The PDK used here is ASAP7 with modified .lib files: the timing, capacitance and power values were changed, while the .lef, .gds and wire RC files are unchanged. All results below are for the modified .lib, and differ from what the original PDK gives.

<file path="src/rtl/inst_line_responder.sv">
// Instruction-fetch responder backed by a single line buffer.
// Hits are answered combinationally. A miss triggers a burst read of the
// whole line from physical memory, one beat per pmem_resp.
//
// state | meaning
// IDLE  | serve hits from the line buffer, launch a burst on a miss
// FETCH | burst in flight, collect beats into the line buffer
module inst_line_responder #(
    parameter int BEAT_W = 64,
    parameter int BEATS  = 4
) (
    input  logic              clk,
    input  logic              reset,
    input  logic              inst_read,
    input  logic [31:0]       inst_addr,
    output logic [31:0]       inst_rdata,
    output logic              inst_resp,
    output logic              pmem_read,
    output logic [31:0]       pmem_address,
    input  logic [BEAT_W-1:0] pmem_rdata,
    input  logic              pmem_resp
);

    localparam int LINE_W = BEAT_W * BEATS;
    localparam int OFF    = $clog2(LINE_W / 8);
    localparam int TAG_W  = 32 - OFF;
    localparam int WORDS  = LINE_W / 32;
    localparam int IDX_W  = OFF - 2;
    localparam int CNT_W  = $clog2(BEATS);

    typedef enum logic {
        IDLE,
        FETCH
    } state_t;

    state_t            state_q;
    state_t            state_d;
    logic [LINE_W-1:0] line_q;
    logic [TAG_W-1:0]  tag_q;
    logic              line_valid;
    logic [CNT_W-1:0]  beat_cnt;

    logic [TAG_W-1:0]  req_tag;
    logic [IDX_W-1:0]  word_idx;
    logic [31:0]       word_sel;
    logic              hit;
    logic              last_beat;
    logic              miss_start;
    logic              fill_done;
    logic              unused_addr_bits;

    assign req_tag          = inst_addr[31:OFF];
    assign word_idx         = inst_addr[OFF-1:2];
    assign unused_addr_bits = ^inst_addr[1:0];
    assign hit              = (state_q == IDLE) && inst_read && line_valid && (tag_q == req_tag);
    assign last_beat        = pmem_resp && (beat_cnt == CNT_W'(BEATS - 1));

    // Pick the addressed 32-bit word out of the line buffer.
    always_comb begin
        word_sel = '0;
        for (int i = 0; i < WORDS; i++) begin
            if (word_idx == IDX_W'(i)) begin
                word_sel = line_q[32*i +: 32];
            end
        end
    end

    // State register.
    always_ff @(posedge clk or posedge reset) begin
        if (reset) begin
            state_q <= IDLE;
        end else begin
            state_q <= state_d;
        end
    end

    // Next-state decode and fetch-side outputs; rdata is forced to zero unless a hit is served.
    always_comb begin
        state_d    = state_q;
        inst_resp  = 1'b0;
        inst_rdata = '0;
        miss_start = 1'b0;
        fill_done  = 1'b0;
        case (state_q)
            IDLE: begin
                if (hit) begin
                    inst_resp  = 1'b1;
                    inst_rdata = word_sel;
                end else if (inst_read) begin
                    miss_start = 1'b1;
                    state_d    = FETCH;
                end
            end
            FETCH: begin
                if (last_beat) begin
                    fill_done = 1'b1;
                    state_d   = IDLE;
                end
            end
            default: state_d = IDLE;
        endcase
    end

    // Line buffer, tag and burst interface; the tag comes from the registered burst
    // address so a redirect during the burst cannot mislabel the line.
    always_ff @(posedge clk or posedge reset) begin
        if (reset) begin
            line_q       <= '0;
            tag_q        <= '0;
            line_valid   <= 1'b0;
            beat_cnt     <= '0;
            pmem_read    <= 1'b0;
            pmem_address <= '0;
        end else begin
            if (miss_start) begin
                pmem_address <= {req_tag, {OFF{1'b0}}};
                pmem_read    <= 1'b1;
                beat_cnt     <= '0;
                line_valid   <= 1'b0;
            end
            if (state_q == FETCH && pmem_resp) begin
                for (int b = 0; b < BEATS; b++) begin
                    if (beat_cnt == CNT_W'(b)) begin
                        line_q[BEAT_W*b +: BEAT_W] <= pmem_rdata;
                    end
                end
                beat_cnt <= beat_cnt + CNT_W'(1);
            end
            if (fill_done) begin
                line_valid <= 1'b1;
                tag_q      <= pmem_address[31:OFF];
                pmem_read  <= 1'b0;
            end
        end
    end

endmodule

</file>
<file path="config.mk">
export PLATFORM = asap7
export DESIGN_NAME = inst_line_responder
export DESIGN_NICKNAME = d
export VERILOG_FILES = /design/src/rtl/inst_line_responder.sv
export SDC_FILE = /design/constraint.sdc
export NUM_CORES = 1
export LEC_CHECK = 0
export BUFFER_PORTS_ARGS = -buffer_cell BUFx4_ASAP7_75t_R
export CAP_MARGIN = 20
export CORE_MARGIN = 1.5
export CORE_UTILIZATION = 30
export CORNER = WC
export DETAILED_ROUTE_END_ITERATION = 8
export MAX_ROUTING_LAYER = M5
export PLACE_DENSITY = 0.58
export SLEW_MARGIN = 0
export SYNTH_ARGS = -nofsm -noshare
export SYNTH_HDL_FRONTEND = slang
export SYNTH_SLANG_ARGS = --single-unit
export WC_NLDM_LIB_FILES = /design/modified/asap7sc7p5t_AO_RVT_SS_nldm_211120.lib /design/modified/asap7sc7p5t_INVBUF_RVT_SS_nldm_220122.lib /design/modified/asap7sc7p5t_OA_RVT_SS_nldm_211120.lib /design/modified/asap7sc7p5t_SIMPLE_RVT_SS_nldm_211120.lib /design/modified/asap7sc7p5t_SEQ_RVT_SS_nldm_220123.lib
</file>
<file path="constraint.sdc">
# times in ps, capacitances in fF
create_clock -name clk -period 5550 [get_ports clk]
set_input_delay 555 -clock clk [delete_from_list [all_inputs] [get_ports clk]]
set_output_delay 555 -clock clk [all_outputs]
set_load 2 [all_outputs]
</file>
<file path="asap7_excerpts/config.mk">
# From asap7/config.mk (excerpt)
# A value set with ?= is a default, which the design's own settings replace.
export DONT_USE_CELLS          = *x1p*_ASAP7* *xp*_ASAP7*
export DONT_USE_CELLS          += SDF* ICG*
export MIN_ROUTING_LAYER       ?= M2
export MIN_CLK_ROUTING_LAYER   ?= M4
export MAX_ROUTING_LAYER       ?= M7
</file>
<file path="asap7_excerpts/tech.lef">
# From asap7/lef/asap7_tech_1x_201209.lef (excerpt)
LAYER M1
  TYPE ROUTING ;
  DIRECTION VERTICAL ;
  PITCH 0.036 ;
  WIDTH 0.018 ;
END M1
LAYER M2
  TYPE ROUTING ;
  DIRECTION HORIZONTAL ;
  WIDTH 0.018 ;
  PITCH 0.045 0.036 ;
END M2
LAYER M3
  TYPE ROUTING ;
  DIRECTION VERTICAL ;
  PITCH 0.036 ;
  WIDTH 0.018 ;
END M3
LAYER M4
  TYPE ROUTING ;
  DIRECTION HORIZONTAL ;
  PITCH 0.048 ;
  WIDTH 0.024 ;
END M4
LAYER M5
  TYPE ROUTING ;
  DIRECTION VERTICAL ;
  PITCH 0.048 ;
  WIDTH 0.024 ;
END M5
LAYER M6
  TYPE ROUTING ;
  DIRECTION HORIZONTAL ;
  PITCH 0.064 ;
  WIDTH 0.032 ;
END M6
LAYER M7
  TYPE ROUTING ;
  DIRECTION VERTICAL ;
  PITCH 0.064 ;
  WIDTH 0.032 ;
  TYPE ROUTING ;
  DIRECTION VERTICAL ;
END M7
# From asap7/lef/asap7sc7p5t_28_R_1x_220121a.lef (excerpt)
SITE asap7sc7p5t
  CLASS CORE ;
  SIZE 0.054 BY 0.270 ;
END asap7sc7p5t
</file>
<file path="asap7_excerpts/setRC.tcl">
# From asap7/setRC.tcl (excerpt)
# kohm/um and fF/um, for estimates until the routed wires are extracted.
set_layer_rc -layer M2 -resistance 4.62311E-02 -capacitance 1.84542E-01
set_layer_rc -layer M3 -resistance 3.63251E-02 -capacitance 1.53955E-01
set_layer_rc -layer M4 -resistance 2.03083E-02 -capacitance 1.89434E-01
set_layer_rc -layer M5 -resistance 1.93005E-02 -capacitance 1.71593E-01
set_layer_rc -layer M6 -resistance 1.18619E-02 -capacitance 1.76146E-01
set_layer_rc -layer M7 -resistance 1.25311E-02 -capacitance 1.47030E-01
set_wire_rc -signal -resistance 3.23151E-02 -capacitance 1.73323E-01
set_wire_rc -clock -resistance 5.13971E-02 -capacitance 1.44549E-01
</file>
<file path="asap7_excerpts/modified/cells.lib">
/* modified .lib (not the original values) */
/* An excerpt, not the whole library; the values are the modified ones that the flow read. It holds,
   for a selection of cell families, the type with the most total area after synthesis of run 1.
   Some cells of the worst setup path after synthesis of run 1 are included. Some of that path's
   arcs have their delay table, with only the index points near the path's slews and loads. Of an
   arc's conditions, only those that set its delay on the path are kept. Further tables are
   examples, with their first few index points only. Units and nominal conditions, the same in each
   file, are given once. Everything else is left out. */
/* /design/modified/asap7sc7p5t_AO_RVT_SS_nldm_211120.lib (modified) */
library (asap7sc7p5t_AO_RVT_SS_nldm_211120) {
  delay_model : table_lookup;
  capacitive_load_unit (1,ff);
  leakage_power_unit : "1pW";
  time_unit : "1ps";
  voltage_unit : "1V";
  input_threshold_pct_fall : 50;
  input_threshold_pct_rise : 50;
  nom_voltage : 0.63;
  output_threshold_pct_fall : 50;
  output_threshold_pct_rise : 50;
  slew_lower_threshold_pct_fall : 10;
  slew_lower_threshold_pct_rise : 10;
  slew_upper_threshold_pct_fall : 90;
  slew_upper_threshold_pct_rise : 90;
  lu_table_template (delay_template_7x7_x1) {
    variable_1 : input_net_transition;
    variable_2 : total_output_net_capacitance;
  }
  cell (AO21x1_ASAP7_75t_R) {
    area : 0.08748;
    leakage_power () {
      value : 2584.82;
    }
    pin (Y) {
      direction : output;
      function : "(A1 * A2) + (B)";
      timing () {
        related_pin : "A1";
        timing_sense : positive_unate;
        timing_type : combinational;
        cell_rise (delay_template_7x7_x1) {
          index_1 ("5, 10, 20");
          index_2 ("0.72, 1.44");
          values ( \
            "21.0961, 25.5853", \
            "22.1757, 26.6675", \
            "24.2637, 28.7262" \
          );
        }
      }
    }
    pin (A1) {
      direction : input;
      capacitance : 0.658568;
    }
    pin (A2) {
      direction : input;
      capacitance : 0.676163;
    }
    pin (B) {
      direction : input;
      capacitance : 0.6773;
    }
  }
}
/* /design/modified/asap7sc7p5t_INVBUF_RVT_SS_nldm_220122.lib (modified) */
library (asap7sc7p5t_INVBUF_RVT_SS_nldm_211120) {
  lu_table_template (delay_template_7x7_x1) {
    variable_1 : input_net_transition;
    variable_2 : total_output_net_capacitance;
  }
  cell (BUFx3_ASAP7_75t_R) {
    area : 0.08748;
    leakage_power () {
      value : 5091.93;
    }
    pin (Y) {
      direction : output;
      function : "A";
    }
    pin (A) {
      direction : input;
      capacitance : 0.711125;
    }
  }
  cell (BUFx6f_ASAP7_75t_R) {
    area : 0.1458;
    pin (Y) {
      direction : output;
      function : "A";
      timing () {
        related_pin : "A";
        timing_sense : positive_unate;
        timing_type : combinational;
        cell_rise (delay_template_7x7_x1) {
          index_1 ("5, 10, 20, 40, 80, 160");
          index_2 ("2.88, 5.76");
          values ( \
            "24.4349, 28.9423", \
            "26.6981, 31.2824", \
            "31.0475, 35.5173", \
            "38.8884, 43.3298", \
            "49.9362, 54.6091", \
            "65.5116, 70.5651" \
          );
        }
      }
    }
    pin (A) {
      direction : input;
      capacitance : 1.35428;
    }
  }
  cell (INVx1_ASAP7_75t_R) {
    area : 0.04374;
    leakage_power () {
      value : 671.8;
    }
    pin (Y) {
      direction : output;
      function : "!A";
      timing () {
        related_pin : "A";
        timing_sense : negative_unate;
        timing_type : combinational;
        cell_rise (delay_template_7x7_x1) {
          index_1 ("5, 10, 20");
          index_2 ("0.72, 1.44, 2.88");
          values ( \
            "9.14115, 13.4534, 21.9684", \
            "10.7691, 15.1111, 23.6358", \
            "13.9932, 18.4265, 26.9704" \
          );
        }
      }
    }
    pin (A) {
      direction : input;
      capacitance : 0.532465;
    }
  }
}
/* /design/modified/asap7sc7p5t_OA_RVT_SS_nldm_211120.lib (modified) */
library (asap7sc7p5t_OA_RVT_SS_nldm_211120) {
  lu_table_template (delay_template_7x7_x1) {
    variable_1 : input_net_transition;
    variable_2 : total_output_net_capacitance;
  }
  power_lut_template (power_template_7x7_x1) {
    variable_1 : input_transition_time;
    variable_2 : total_output_net_capacitance;
  }
  cell (OA211x2_ASAP7_75t_R) {
    area : 0.11664;
    pin (Y) {
      direction : output;
      function : "(A1 * B * C) + (A2 * B * C)";
      timing () {
        related_pin : "B";
        timing_sense : positive_unate;
        timing_type : combinational;
        when : "(A1 * !A2 * C)";
        cell_rise (delay_template_7x7_x1) {
          index_1 ("20, 40, 80");
          index_2 ("1.44, 2.88, 5.76");
          values ( \
            "31.7471, 36.5688, 44.6566", \
            "35.5828, 40.3896, 48.4703", \
            "42.1349, 47.0069, 55.166" \
          );
        }
      }
    }
    pin (A1) {
      direction : input;
      capacitance : 0.452518;
    }
    pin (A2) {
      direction : input;
      capacitance : 0.481403;
    }
    pin (B) {
      direction : input;
      capacitance : 0.364942;
    }
    pin (C) {
      direction : input;
      capacitance : 0.375156;
    }
  }
  cell (OA21x2_ASAP7_75t_R) {
    area : 0.10206;
    leakage_power () {
      value : 3169.51;
    }
    pin (Y) {
      direction : output;
      function : "(A1 * B) + (A2 * B)";
      internal_power () {
        related_pin : "B";
        when : "(!A1 * A2)";
        rise_power (power_template_7x7_x1) {
          index_1 ("5, 10, 20");
          index_2 ("1.44, 2.88");
          values ( \
            "0.110123, 0.114961", \
            "0.108582, 0.11325", \
            "0.10598, 0.110206" \
          );
        }
      }
    }
    pin (A1) {
      direction : input;
      capacitance : 0.513005;
    }
    pin (A2) {
      direction : input;
      capacitance : 0.542924;
    }
    pin (B) {
      direction : input;
      capacitance : 0.531608;
    }
  }
}
/* /design/modified/asap7sc7p5t_SIMPLE_RVT_SS_nldm_211120.lib (modified) */
library (asap7sc7p5t_SIMPLE_RVT_SS_nldm_211120) {
  lu_table_template (delay_template_7x7_x1) {
    variable_1 : input_net_transition;
    variable_2 : total_output_net_capacitance;
  }
  power_lut_template (power_template_7x7_x1) {
    variable_1 : input_transition_time;
    variable_2 : total_output_net_capacitance;
  }
  cell (AND4x1_ASAP7_75t_R) {
    area : 0.10206;
    leakage_power () {
      value : 1577.08;
    }
    pin (Y) {
      direction : output;
      function : "(A * B * C * D)";
      timing () {
        related_pin : "D";
        timing_sense : positive_unate;
        timing_type : combinational;
        cell_rise (delay_template_7x7_x1) {
          index_1 ("5, 10, 20, 40, 80");
          index_2 ("0.72, 1.44");
          values ( \
            "41.2218, 47.4116", \
            "42.2994, 48.4757", \
            "44.1067, 50.2992", \
            "47.3014, 53.4612", \
            "52.4295, 58.8001" \
          );
        }
      }
    }
    pin (A) {
      direction : input;
      capacitance : 0.680265;
    }
    pin (B) {
      direction : input;
      capacitance : 0.628457;
    }
    pin (C) {
      direction : input;
      capacitance : 0.62399;
    }
    pin (D) {
      direction : input;
      capacitance : 0.647572;
    }
  }
  cell (AND5x2_ASAP7_75t_R) {
    area : 0.2916;
    pin (Y) {
      direction : output;
      function : "(A * B * C * D * E)";
      timing () {
        related_pin : "E";
        timing_sense : positive_unate;
        timing_type : combinational;
        cell_rise (delay_template_7x7_x1) {
          index_1 ("20, 40, 80");
          index_2 ("5.76, 11.52");
          values ( \
            "73.4605, 93.1284", \
            "77.1734, 96.7898", \
            "83.041, 102.778" \
          );
        }
      }
    }
    pin (A) {
      direction : input;
      capacitance : 1.1449;
    }
    pin (B) {
      direction : input;
      capacitance : 1.08868;
    }
    pin (C) {
      direction : input;
      capacitance : 1.12215;
    }
    pin (D) {
      direction : input;
      capacitance : 1.08484;
    }
    pin (E) {
      direction : input;
      capacitance : 1.06773;
    }
  }
  cell (NAND2x1_ASAP7_75t_R) {
    area : 0.08748;
    leakage_power () {
      value : 1234.08;
    }
    pin (Y) {
      direction : output;
      function : "(!A) + (!B)";
      timing () {
        related_pin : "A";
        timing_sense : negative_unate;
        timing_type : combinational;
        cell_rise (delay_template_7x7_x1) {
          index_1 ("5, 10");
          index_2 ("0.72, 1.44");
          values ( \
            "12.8318, 16.9005", \
            "14.2412, 18.345" \
          );
        }
      }
      internal_power () {
        related_pin : "B";
        rise_power (power_template_7x7_x1) {
          index_1 ("5, 10");
          index_2 ("0.72, 1.44, 2.88");
          values ( \
            "0.156382, 0.161274, 0.164832", \
            "0.14996, 0.156084, 0.160326" \
          );
        }
      }
    }
    pin (A) {
      direction : input;
      capacitance : 0.971144;
    }
    pin (B) {
      direction : input;
      capacitance : 0.970666;
    }
  }
  cell (NOR2x1_ASAP7_75t_R) {
    area : 0.08748;
    leakage_power () {
      value : 2475.13;
    }
    pin (Y) {
      direction : output;
      function : "(!A * !B)";
      timing () {
        related_pin : "A";
        timing_sense : negative_unate;
        timing_type : combinational;
        cell_rise (delay_template_7x7_x1) {
          index_1 ("5, 10");
          index_2 ("0.72, 1.44");
          values ( \
            "15.6181, 20.8262", \
            "17.446, 22.6928" \
          );
        }
      }
    }
    pin (A) {
      direction : input;
      capacitance : 1.13765;
    }
    pin (B) {
      direction : input;
      capacitance : 1.15634;
    }
  }
  cell (OR3x1_ASAP7_75t_R) {
    area : 0.08748;
    leakage_power () {
      value : 2030.94;
    }
    pin (Y) {
      direction : output;
      function : "(A) + (B) + (C)";
      timing () {
        related_pin : "A";
        timing_sense : positive_unate;
        timing_type : combinational;
        cell_rise (delay_template_7x7_x1) {
          index_1 ("5, 10");
          index_2 ("0.72, 1.44, 2.88");
          values ( \
            "21.9459, 27.5056, 38.1591", \
            "23.9354, 29.5225, 40.2262" \
          );
        }
      }
    }
    pin (A) {
      direction : input;
      capacitance : 0.626064;
    }
    pin (B) {
      direction : input;
      capacitance : 0.582429;
    }
    pin (C) {
      direction : input;
      capacitance : 0.583023;
    }
  }
  cell (TIEHIx1_ASAP7_75t_R) {
    area : 0.04374;
    leakage_power () {
      value : 1.51222;
    }
    pin (H) {
      direction : output;
      function : "1";
    }
  }
  cell (XOR2x2_ASAP7_75t_R) {
    area : 0.16038;
    leakage_power () {
      value : 5694.35;
    }
    pin (Y) {
      direction : output;
      function : "(A * !B) + (!A * B)";
      timing () {
        related_pin : "A";
        timing_sense : negative_unate;
        timing_type : combinational;
        when : "B";
        cell_rise (delay_template_7x7_x1) {
          index_1 ("5, 10");
          index_2 ("1.44, 2.88, 5.76");
          values ( \
            "32.8167, 36.9572, 44.087", \
            "33.9393, 38.038, 45.1695" \
          );
        }
      }
    }
    pin (A) {
      direction : input;
      capacitance : 0.915035;
    }
    pin (B) {
      direction : input;
      capacitance : 0.973248;
    }
  }
}
/* /design/modified/asap7sc7p5t_SEQ_RVT_SS_nldm_220123.lib (modified) */
library (asap7sc7p5t_SEQ_RVT_SS_nldm_220123) {
  lu_table_template (delay_template_7x7) {
    variable_1 : input_net_transition;
    variable_2 : total_output_net_capacitance;
  }
  power_lut_template (passive_power_template_7x1) {
    variable_1 : input_transition_time;
  }
  cell (DFFASRHQNx1_ASAP7_75t_R) {
    area : 0.37908;
    leakage_power () {
      value : 5165.66;
    }
    pin (QN) {
      direction : output;
      function : "IQN";
      timing () {
        related_pin : "CLK";
        timing_sense : non_unate;
        timing_type : rising_edge;
        cell_rise (delay_template_7x7) {
          index_1 ("5, 10");
          index_2 ("0.72, 1.44");
          values ( \
            "58.8207, 65.1627", \
            "60.2574, 66.6109" \
          );
        }
      }
    }
    pin (CLK) {
      direction : input;
      capacitance : 0.577196;
      internal_power () {
        when : "(!D * !RESETN * !SETN * !QN)";
        rise_power (passive_power_template_7x1) {
          index_1 ("5, 10");
          values ( \
            "0.120993, 0.120097" \
          );
        }
      }
    }
    pin (D) {
      direction : input;
      capacitance : 0.701989;
    }
    pin (RESETN) {
      direction : input;
      capacitance : 0.936353;
    }
    pin (SETN) {
      direction : input;
      capacitance : 1.36513;
    }
    ff (IQN,IQNN) {
      clear : "!SETN";
      clocked_on : "CLK";
      next_state : "!D";
      preset : "!RESETN";
    }
  }
}
</file>
(results with the modified .lib)
# Yosys cells after proc, flatten, opt, wreduce, memory -nomap -nowiden
# Cells that the tools add are included.
word_totals:
  regBits: 315
  inputBits: 100
  out_inout_bits: 66
  wordCells: 61
op_classes:
  addsub: 1
  n_eq_ne: 11
  muxes: 25
  bitwise_logic: 1
  reduce_logical: 13
ops:
  columns: ["operator", "count"]
  rows:
  - ["2-to-1 mux 32 bit", 10]
  - ["== test 27 bit", 1]
  - ["== test 3 bit (second input constant)", 4]
  - ["2-to-1 mux 1 bit", 12]
  - ["AND reduction 2 bit", 4]
  - ["== test 3 x 2 -> 1 bit (second input constant)", 2]
  - ["logical AND 1 bit", 5]
  - ["== test 2 bit (second input constant)", 2]
  - ["2-to-1 mux 2 bit", 2]
  - ["nonzero test 2 bit", 2]
  - ["== test 3 x 1 -> 1 bit (second input constant)", 1]
  - ["logical NOT 3 bit", 1]
  - ["adder 2 x 1 -> 2 bit (second input constant)", 1]
  - ["== test 2 x 1 -> 1 bit (second input constant)", 1]
  - ["logical NOT 2 bit", 1]
  - ["one-hot mux 1 bit (2 select lines)", 1]
  - ["NOT 1 bit", 1]

# Logic depth before layout (Yosys ltp)
# Gate-level depths: netlist of run 1.
depth:
  depth_word: 11
  depth_mapped: 7
  ltp_nobuf: 5

# Worst setup path before layout of run 1
# OpenSTA, ideal clock, no wires.
synth_timing:
  path_kind: "in2out"
  start: "input port inst_addr[20]"
  end: "output port inst_rdata[14]"
  arrival_time_ps: 853.7
  t_required_ps: 4995.0
  path_slack_ps: 4141.3
  stages: 7
  n_path_buf: 2
  cell_sequence: "XOR2x2 AND4x1 AND4x1 AND5x2 BUFx6f OA211x2 BUFx6f"
synth_between:
  elab_chain_len: 4
synth_rtl:
  columns: ["element", "line_no", "rtl"]
  rows:
  - ["start, declared", "15", "input logic [31:0] inst_addr,"]
  - ["== test 27 bit", "55", "assign hit = (state_q == IDLE) && inst_read && line_valid && (tag_q == req_tag);"]
  - ["logical AND 1 bit", "55", null]
  - ["2-to-1 mux 32 bit", "86", "if (hit) begin"]
  - ["2-to-1 mux 32 bit", "84", "case (state_q)"]
  - ["end, declared", "16", "output logic [31:0] inst_rdata,"]
# Every way passes these cells.

# Worst setup path in the final report of run 1
layout_timing:
  start: "input port inst_addr[2]"
  end: "output port inst_rdata[10]"
layout_between:
  elab_chain_len: 11
  word_cells_on_any_way: 18
  cone_classes: "7 x eq/ne; 10 x mux; 1 x reduce/logical"
layout_rtl:
  columns: ["element", "line_no", "rtl"]
  rows:
  - ["logical NOT 3 bit", "62", "if (word_idx == IDX_W'(i)) begin"]
  - ["2-to-1 mux 32 bit (7 in a row)", "62", null]
  - ["2-to-1 mux 32 bit *", "62", null]
  - ["2-to-1 mux 32 bit *", "86", null]
  - ["2-to-1 mux 32 bit *", "84", null]
# Mark *: on every way between the ends. The rest lies on a longest branch, timed or not.

# The excerpt's cells in the synthesized netlist of run 1
synth_cell_usage:
  columns: ["cell", "count", "total_area_um2"]
  rows:
  - ["DFFASRHQNx1", 315, 119.410]
  - ["OA21x2", 284, 28.985]
  - ["NAND2x1", 319, 27.906]
  - ["AO21x1", 66, 5.774]
  - ["BUFx3", 58, 5.074]
  - ["XOR2x2", 25, 4.010]
  - ["OA211x2", 33, 3.849]
  - ["INVx1", 66, 2.887]
  - ["NOR2x1", 28, 2.449]
  - ["BUFx6f", 12, 1.750]
  - ["AND4x1", 11, 1.123]
  - ["OR3x1", 6, 0.525]
  - ["AND5x2", 1, 0.292]
  - ["TIEHIx1", 1, 0.044]
  - ["other types (17)", 216, 26.681]
  - ["all cells", 1441, 230.758]

# Cell delays on the worst setup path before layout of run 1
# OpenSTA, ideal clock, no wires.
synth_launch:
  path_kind: "in2out"
  input_arrival_ps: 555.0
synth_arcs:
  columns: ["cell", "arc", "edge_in_out", "input_slew_ps", "fanout", "load_cap_fF", "arc_delay_ps", "out_arrival_ps"]
  rows:
  - ["XOR2x2", "A->Y", "fall->rise", 0.0, 2, 1.30, 31.3, 586.3]
  - ["AND4x1", "D->Y", "rise->rise", 13.2, 1, 0.65, 42.3, 628.5]
  - ["AND4x1", "D->Y", "rise->rise", 21.0, 1, 1.07, 47.2, 675.8]
  - ["AND5x2", "E->Y", "rise->rise", 26.4, 6, 5.19, 72.7, 748.5]
  - ["BUFx6f", "A->Y", "rise->rise", 48.6, 10, 5.28, 45.0, 793.5]
  - ["OA211x2", "B->Y", "rise->rise", 23.7, 1, 1.35, 32.2, 825.7]
  - ["BUFx6f", "A->Y", "rise->rise", 16.2, 1, 2.00, 28.0, 853.7]
synth_capture:
  arrival_time_ps: 853.7
  t_required_ps: 4995.0
  path_slack_ps: 4141.3

(results with the modified .lib)
==> results of run 1 <==
critical path: cells and delay by family:
family	cells	cell delay, ps
buf+inv	4	343
simple gates	1	125
compound gates	3	108
report_power, final:
group | switching, mW | internal (mW)
combinational | 0.0402 | 0.0427
sequential | 0.0202 | 0.0524
clock | 0.0235 | 0.0213
total | 0.0839 | 0.116
sequential cells by signal, indices dropped and copies added, names as in the netlist:
signal	flops
beat_cnt	2
line_q	256
line_valid	1
pmem_address	27
pmem_read	1
state_q	1
tag_q	27
cell type report:
| type | instances | area [um2] |
|---|---|---|
| Multi-Input combinational cell | 916 | 95.38 |
| Fill cell | 3471 | 496.8 |
| Inverter | 68 | 3.047 |
| Timing Repair Buffer | 187 | 18.95 |
| Tie cell | 320 | 14.00 |
| Clock buffer | 25 | 6.313 |
| Clock inverter | 9 | 1.531 |
| Tap cell | 256 | 7.465 |
| Sequential cell | 315 | 119.4 |
kinds of logic after synthesis:
kind of cell	after synthesis	share of synthesized area, %
AOI/OAI and AO/OA	511	24.82
xor gates and xnor gates	26	1.813
buffers and inverters	208	6.881
other	2	0.03791
and+or+nand+nor	379	14.70
DFF	315	51.75
stage by stage:
step	power (mW)	instances
6_report	0.2038	2096
4_1_cts	0.2048	2096
3_3_place_gp	0.1578	2062
2_1_floorplan	0.1466	1759
5_1_grt	0.2123	2096
3_5_place_dp	0.1588	2062
cells in the mapped netlist, types with 2 or more instances:
| cell | number |
|---|---|
| AND3x1 | 4 |
| AND4x1 | 11 |
| AND5x1 | 4 |
| AO21x1 | 66 |
| AOI21x1 | 2 |
| AOI22x1 | 28 |
| BUFx12f | 5 |
| BUFx2 | 65 |
| BUFx3 | 58 |
| BUFx6f | 12 |
| DFFASRHQNx1 | 315 |
| INVx1 | 66 |
| INVx2 | 2 |
| NAND2x1 | 319 |
| NOR2x1 | 28 |
| OA211x2 | 33 |
| OA21x2 | 284 |
| OA222x2 | 32 |
| OAI21x1 | 33 |
| OAI22x1 | 32 |
| OR2x2 | 3 |
| OR3x1 | 6 |
| XOR2x2 | 25 |
layer usage:
| layer | track usage [%] | up-vias | part of all wire (%) |
|---|---|---|---|
| M1 | - | 5324 | - |
| M2 | 16.99 | 9028 | 39 |
| M3 | 13.47 | 890 | 46 |
| M4 | 2.613 | 127 | 11 |
| M5 | 1.441 | 0 | 3.5 |
| M6 | - | 0 | 0 |
| M7 | - | - | 0 |
path summary, 6_finish.rpt:
| check | from | endpoint | slack, ps | cells after the start |
|---|---|---|---|---|
| worst min-delay path | pmem_read$_DFFE_PP0P_ | pmem_read$_DFFE_PP0P_ | 64 | 1 |
| worst min register to register | pmem_read$_DFFE_PP0P_ | pmem_read$_DFFE_PP0P_ | 64 | 1 |
| min in group asynchronous | reset | line_q[42]$_DFFE_PP0P_ | 472 | 2 |
| max in group asynchronous | reset | line_q[134]$_DFFE_PP0P_ | 4663 | 4 |
| worst max register to register | state_q$_DFF_PP0_ | line_q[201]$_DFFE_PP0P_ | 4646 | 6 |
| worst max-delay path | inst_addr[2] | inst_rdata[10] | 3833 | 8 |
==> out/results.ini, run 1 <==
[clocking]
numCtsBuffers = 19
cts_setup_buffers = 0
insertion_delay_ps = 168
max-clock-path-buffers = 3
cts.reportedPaths.clkPinSlew_ps = 31
ctsHtreeMaxLevel = 1
root_buffer = BUFx8
clock-sinks = 315
cts_resized = 0
holdBufCountCts = 0
tritoncts = done

[critical_path]
cp_slowest_cell = BUFx3
cpMostUsedCell = BUFx4
worstPathArrival_ps = 1162
path_cells = BUFx4 -> INVx3 -> OR3x1 -> BUFx3 -> OAI22x1 -> AO21x1 -> OA211x2 -> BUFx4
path_max_fanout = 40
cp.required_ps = 4995
start_kind = input port
crit_type = in -> out
cpPeakStageDelay_ps = 153
end_kind = output port

[synth]
synthFlopType = DFFASRHQNx1
yosysTopAreaCell = DFFASRHQNx1
ys_top_cells_by_area = DFFASRHQNx1, OA21x2, NAND2x1
avgSynthCellArea_um2 = 0.1601
ys_seq_area_share_pct = 51.75
syn_inst = 1441
syn_area_um2 = 230.8
synth-seq-cells = 315
ys_types = 31
synth.top_cell.area_share_pct = 51.75
async_flop_share_pct = 100.0
yosys_warnings = 1

[route]
first_pass_iters = 4
routed_wl_um = 5624
wl_m4_um = 619
wl_per_cell_um = 2.683
routed-wl-m3_um = 2598
drtIter0Drc = 314
drc_errors = 0
wl_m2_um = 2211
vias = 15369
ant_nets = 0
viasPerCell = 7.333

[global_route]
grt_pass1_wl_um = 8413
grt_max_degree = 102
track_usage_pct = 9.157
gr-total-overflow = 0
grt_pass1_vias = 13722

[sta]
slew_headroom_pct = 9.145
setup_tns_ps = 0
worstMarginPinSlew_ps = 290.7
finClkSkew_ps = 17.74
finalSetupViolCount = 0
fin_hold_ws_ps = 63.84
finalCriticalPeriod_ps = 1717
hold_viol = 0
finalMaxSlewViolations = 0
max_freq_mhz = 582.3
layout_setup_ws_ps = 3833
min_period_over_period_pct = 30.94
grt_setup_unrepaired = false

[power]
cellLeakagePower_nw = 3498
power-per-cell-area_mw_per_mm2 = 765.7
irDropWorstVdd_mv = 0.2824

[status]
status = finished clean

[floorplanning]
start_util_pct = 30.25
dieWidth_um = 30.73
dieHeight_um = 30.73
dieArea_um2 = 944.6
design.core.area_um2 = 762.9
top_level_ports = 166
rows = 102

[finish]
layout_commonest_cell = NAND2x1
drive_above_1_share_pct = 32.93
antenna_cells = 0
finish.net_count = 1927
mostFrequentLayoutCells = NAND2x1, DFFASRHQNx1, TIEHIx1, OA21x2, BUFx4
synthToLayoutAreaGrowth_pct = 15.32
utilization_pct = 34.88
final_area_um2 = 266.1

[place]
io_buffers = 158
dpl_cell_area_um2 = 258.3
gp_congestion = 0.5809
post-dp-hpwl_um = 3596
place_ws_ps = 3835

[flow_run]
maxCapViolations = 0

[worst_hold_path]
hp-class = reg -> reg

No activity file was read; power rests on OpenSTA's default activity.
==> inputs of run 2 (changes only) <==
ABC_AREA = 1   (was default)
clock period = 1684 ps   (was 5550 ps; I/O delays follow)
(results with the modified .lib)
==> out/results.ini, run 2 <==
[place]
io_buffers = 158  ; unchanged
gp_congestion = 0.5944  ; +2.3%
dpl_cell_area_um2 = 282.0  ; +9.2%
post-dp-hpwl_um = 3646  ; +1.4%
dp_cells = 2300  ; +12%

[route]
vias = 15969  ; +3.9%
wl_per_cell_um = 2.473  ; -7.8%
ant_nets = 0  ; unchanged
drc_errors = 0  ; unchanged
first_pass_iters = 4  ; unchanged
routed_wl_um = 5768  ; +2.6%
drtIter0Drc = 302  ; -3.8%
viasPerCell = 6.848  ; -6.6%

[synth]
synthFlopType = DFFASRHQNx1
avgSynthCellArea_um2 = 0.1542  ; -3.7%
syn_area_um2 = 253.1  ; +9.7%
ys_seq_area_share_pct = 47.19  ; -4.6 points
yosys_warnings = 1  ; unchanged
synth.top_cell.area_share_pct = 47.19  ; -4.6 points
ys_types = 29  ; -6.5%
synth.most_common_cell = NAND2x1
yosysTopAreaCell = DFFASRHQNx1
syn_inst = 1641  ; +14%
ys_top_cells_by_area = DFFASRHQNx1, NAND2x1, OA21x2
synth_common_cells = NAND2x1, DFFASRHQNx1, OA21x2, INVx1, INVx2
async_flop_share_pct = 100.0  ; unchanged
synth-seq-cells = 315  ; unchanged

[finish]
drive_above_1_share_pct = 34.01  ; +1.1 points
synthToLayoutAreaGrowth_pct = 14.32
layout_commonest_cell = NAND2x1
utilization_pct = 34.53  ; -0.35 points
instances_no_fill = 2332  ; +11%
final_area_um2 = 289.3  ; +8.7%
mostFrequentLayoutCells = NAND2x1, DFFASRHQNx1, TIEHIx1, OA21x2, BUFx4
fill_cells = 3851  ; +11%
top_register = line_q
antenna_cells = 0  ; unchanged
largest_register_ffs = 256  ; unchanged
largestRegisters = line_q x256, pmem_address x27, tag_q x27
finish.net_count = 2154  ; +12%

[clocking]
ctsHtreeMaxLevel = 1  ; unchanged
root_buffer = BUFx8
insertion_delay_ps = 166  ; -2 ps
numCtsBuffers = 20  ; +1
clock-sinks = 315  ; unchanged
max-clock-path-buffers = 3  ; unchanged
tritoncts = done
cts_setup_buffers = 0  ; unchanged
cts.reportedPaths.clkPinSlew_ps = 32  ; about the same
cts_resized = 0  ; unchanged
holdBufCountCts = 0  ; unchanged

[critical_path]
end_kind = output port
crit_start = inst_addr[3]
cp_slowest_cell = BUFx2
worstPathArrival_ps = 877  ; -285 ps
cp.required_ps = 1516  ; -3479 ps
path_cells = BUFx4 -> INVx3 -> BUFx2 -> OR3x1 -> INVx2 -> BUFx2 -> NAND2x1 -> NAND3x1 -> NOR2x2 -> BUFx4
start_kind = input port
cpPeakStageDelay_ps = 134  ; -19 ps
path_max_fanout = 22  ; -45%
crit_type = in -> out
r2r-start = state_q$_DFF_PP0_

[sta]
finalMaxSlewViolations = 0  ; unchanged
min_period_over_period_pct = 62.07
finalCriticalPeriod_ps = 1045
grt_setup_unrepaired = false
fin_hold_ws_ps = 43.32  ; -20.52 ps
hold_viol = 0  ; unchanged
worstMarginPinSlew_ps = 273.9  ; -16.80 ps
finClkSkew_ps = 16.23  ; -1.511 ps
setup_tns_ps = 0  ; unchanged
slew_headroom_pct = 14.39  ; +5.2 points
finalSetupViolCount = 0  ; unchanged
max_freq_mhz = 956.6

[floorplanning]
start_util_pct = 30.21  ; -0.039 points
design.core.area_um2 = 837.8  ; +9.8%
dieHeight_um = 32.04  ; +4.3%
dieArea_mm2 = 0.001027  ; +8.7%
top_level_ports = 166  ; unchanged
rows = 107  ; +4.9%
dieWidth_um = 32.04  ; +4.3%

[status]
status = finished clean

[global_route]
grt_max_degree = 114  ; +12%
track_usage_pct = 8.630  ; -0.53 points
grt_pass1_wl_um = 8722  ; +3.7%
gr-total-overflow = 0  ; unchanged
grt_pass1_vias = 14782  ; +7.7%

[flow_run]
maxCapViolations = 0  ; unchanged

[worst_hold_path]
worstHoldStart = inst_addr[28]
hp-class = in -> reg

[power]
cellLeakagePower_nw = 3784  ; +8.2%
irDropWorstVdd_mv = 1.025  ; +260%
power-per-cell-area_mw_per_mm2 = 2367  ; +210%

run 2: layout make-up:
class	count	area (um2)	area share, %
multi-input cells	998	111.3	38.47
inverters	215	10.86	3.754
well taps	268	7.815	2.701
flip-flops and latches	315	119.4	41.27
clock inverters	8	0.7290	0.2520
repair buffers	184	18.59	6.425
clock buffers	24	6.605	2.283
tie cells	320	14.00	4.838
run 2: routing by layer:
layer,GRT usage [%],up-vias,wire length [um]
M4,2.160,102,544
M5,1.593,0,218
M3,12.68,747,2651
M1,-,5766,-
M6,-,0,0
M2,16.09,9354,2353
M7,-,-,0
run 2: worst paths after layout:
path	to	depth (start not counted)	slack, ps
max in group asynchronous	line_q[241]$_DFFE_PP0P_	4	1171
min in group asynchronous	pmem_address[29]$_DFFE_PP0P_	2	62
worst max register to register	line_q[16]$_DFFE_PP0P_	8	938
worst max-delay path	inst_rdata[9]	10	639
worst min-delay path	pmem_address[28]$_DFFE_PP0P_	3	43
worst min register to register	pmem_read$_DFFE_PP0P_	1	71
run 2: kinds of logic after synthesis:
group           synth area share [%]
other cells                  0.03457
buf+inv                        8.798
compound gates                 22.46
flops                          47.19
simple gates                   20.00
xor+xnor                       1.521
run 2: through the flow:
| stage | power (mW) | setup slack [ps] |
|---|---|---|
| 2_1_floorplan | 0.4984 | 598.6 |
| 3_3_place_gp | 0.5334 | 627.6 |
| 3_5_place_dp | 0.5372 | 627.2 |
| 4_1_cts | 0.6885 | 625.3 |
| 5_1_grt | 0.7140 | 605.7 |
| 6_report | 0.6849 | 638.7 |
run 2: critical path: cells and delay by family:
family                 cells  cell delay (ps)
buffers and inverters      6              527
and+or+nand+nor            4              169
run 2: power by group:
group          internal, mW  total [mW]  switching [mW]  leakage (nW)
Sequential            0.171       0.239          0.0669          1090
Combinational         0.145       0.297           0.149          2420
Clock                0.0728       0.149          0.0759           267
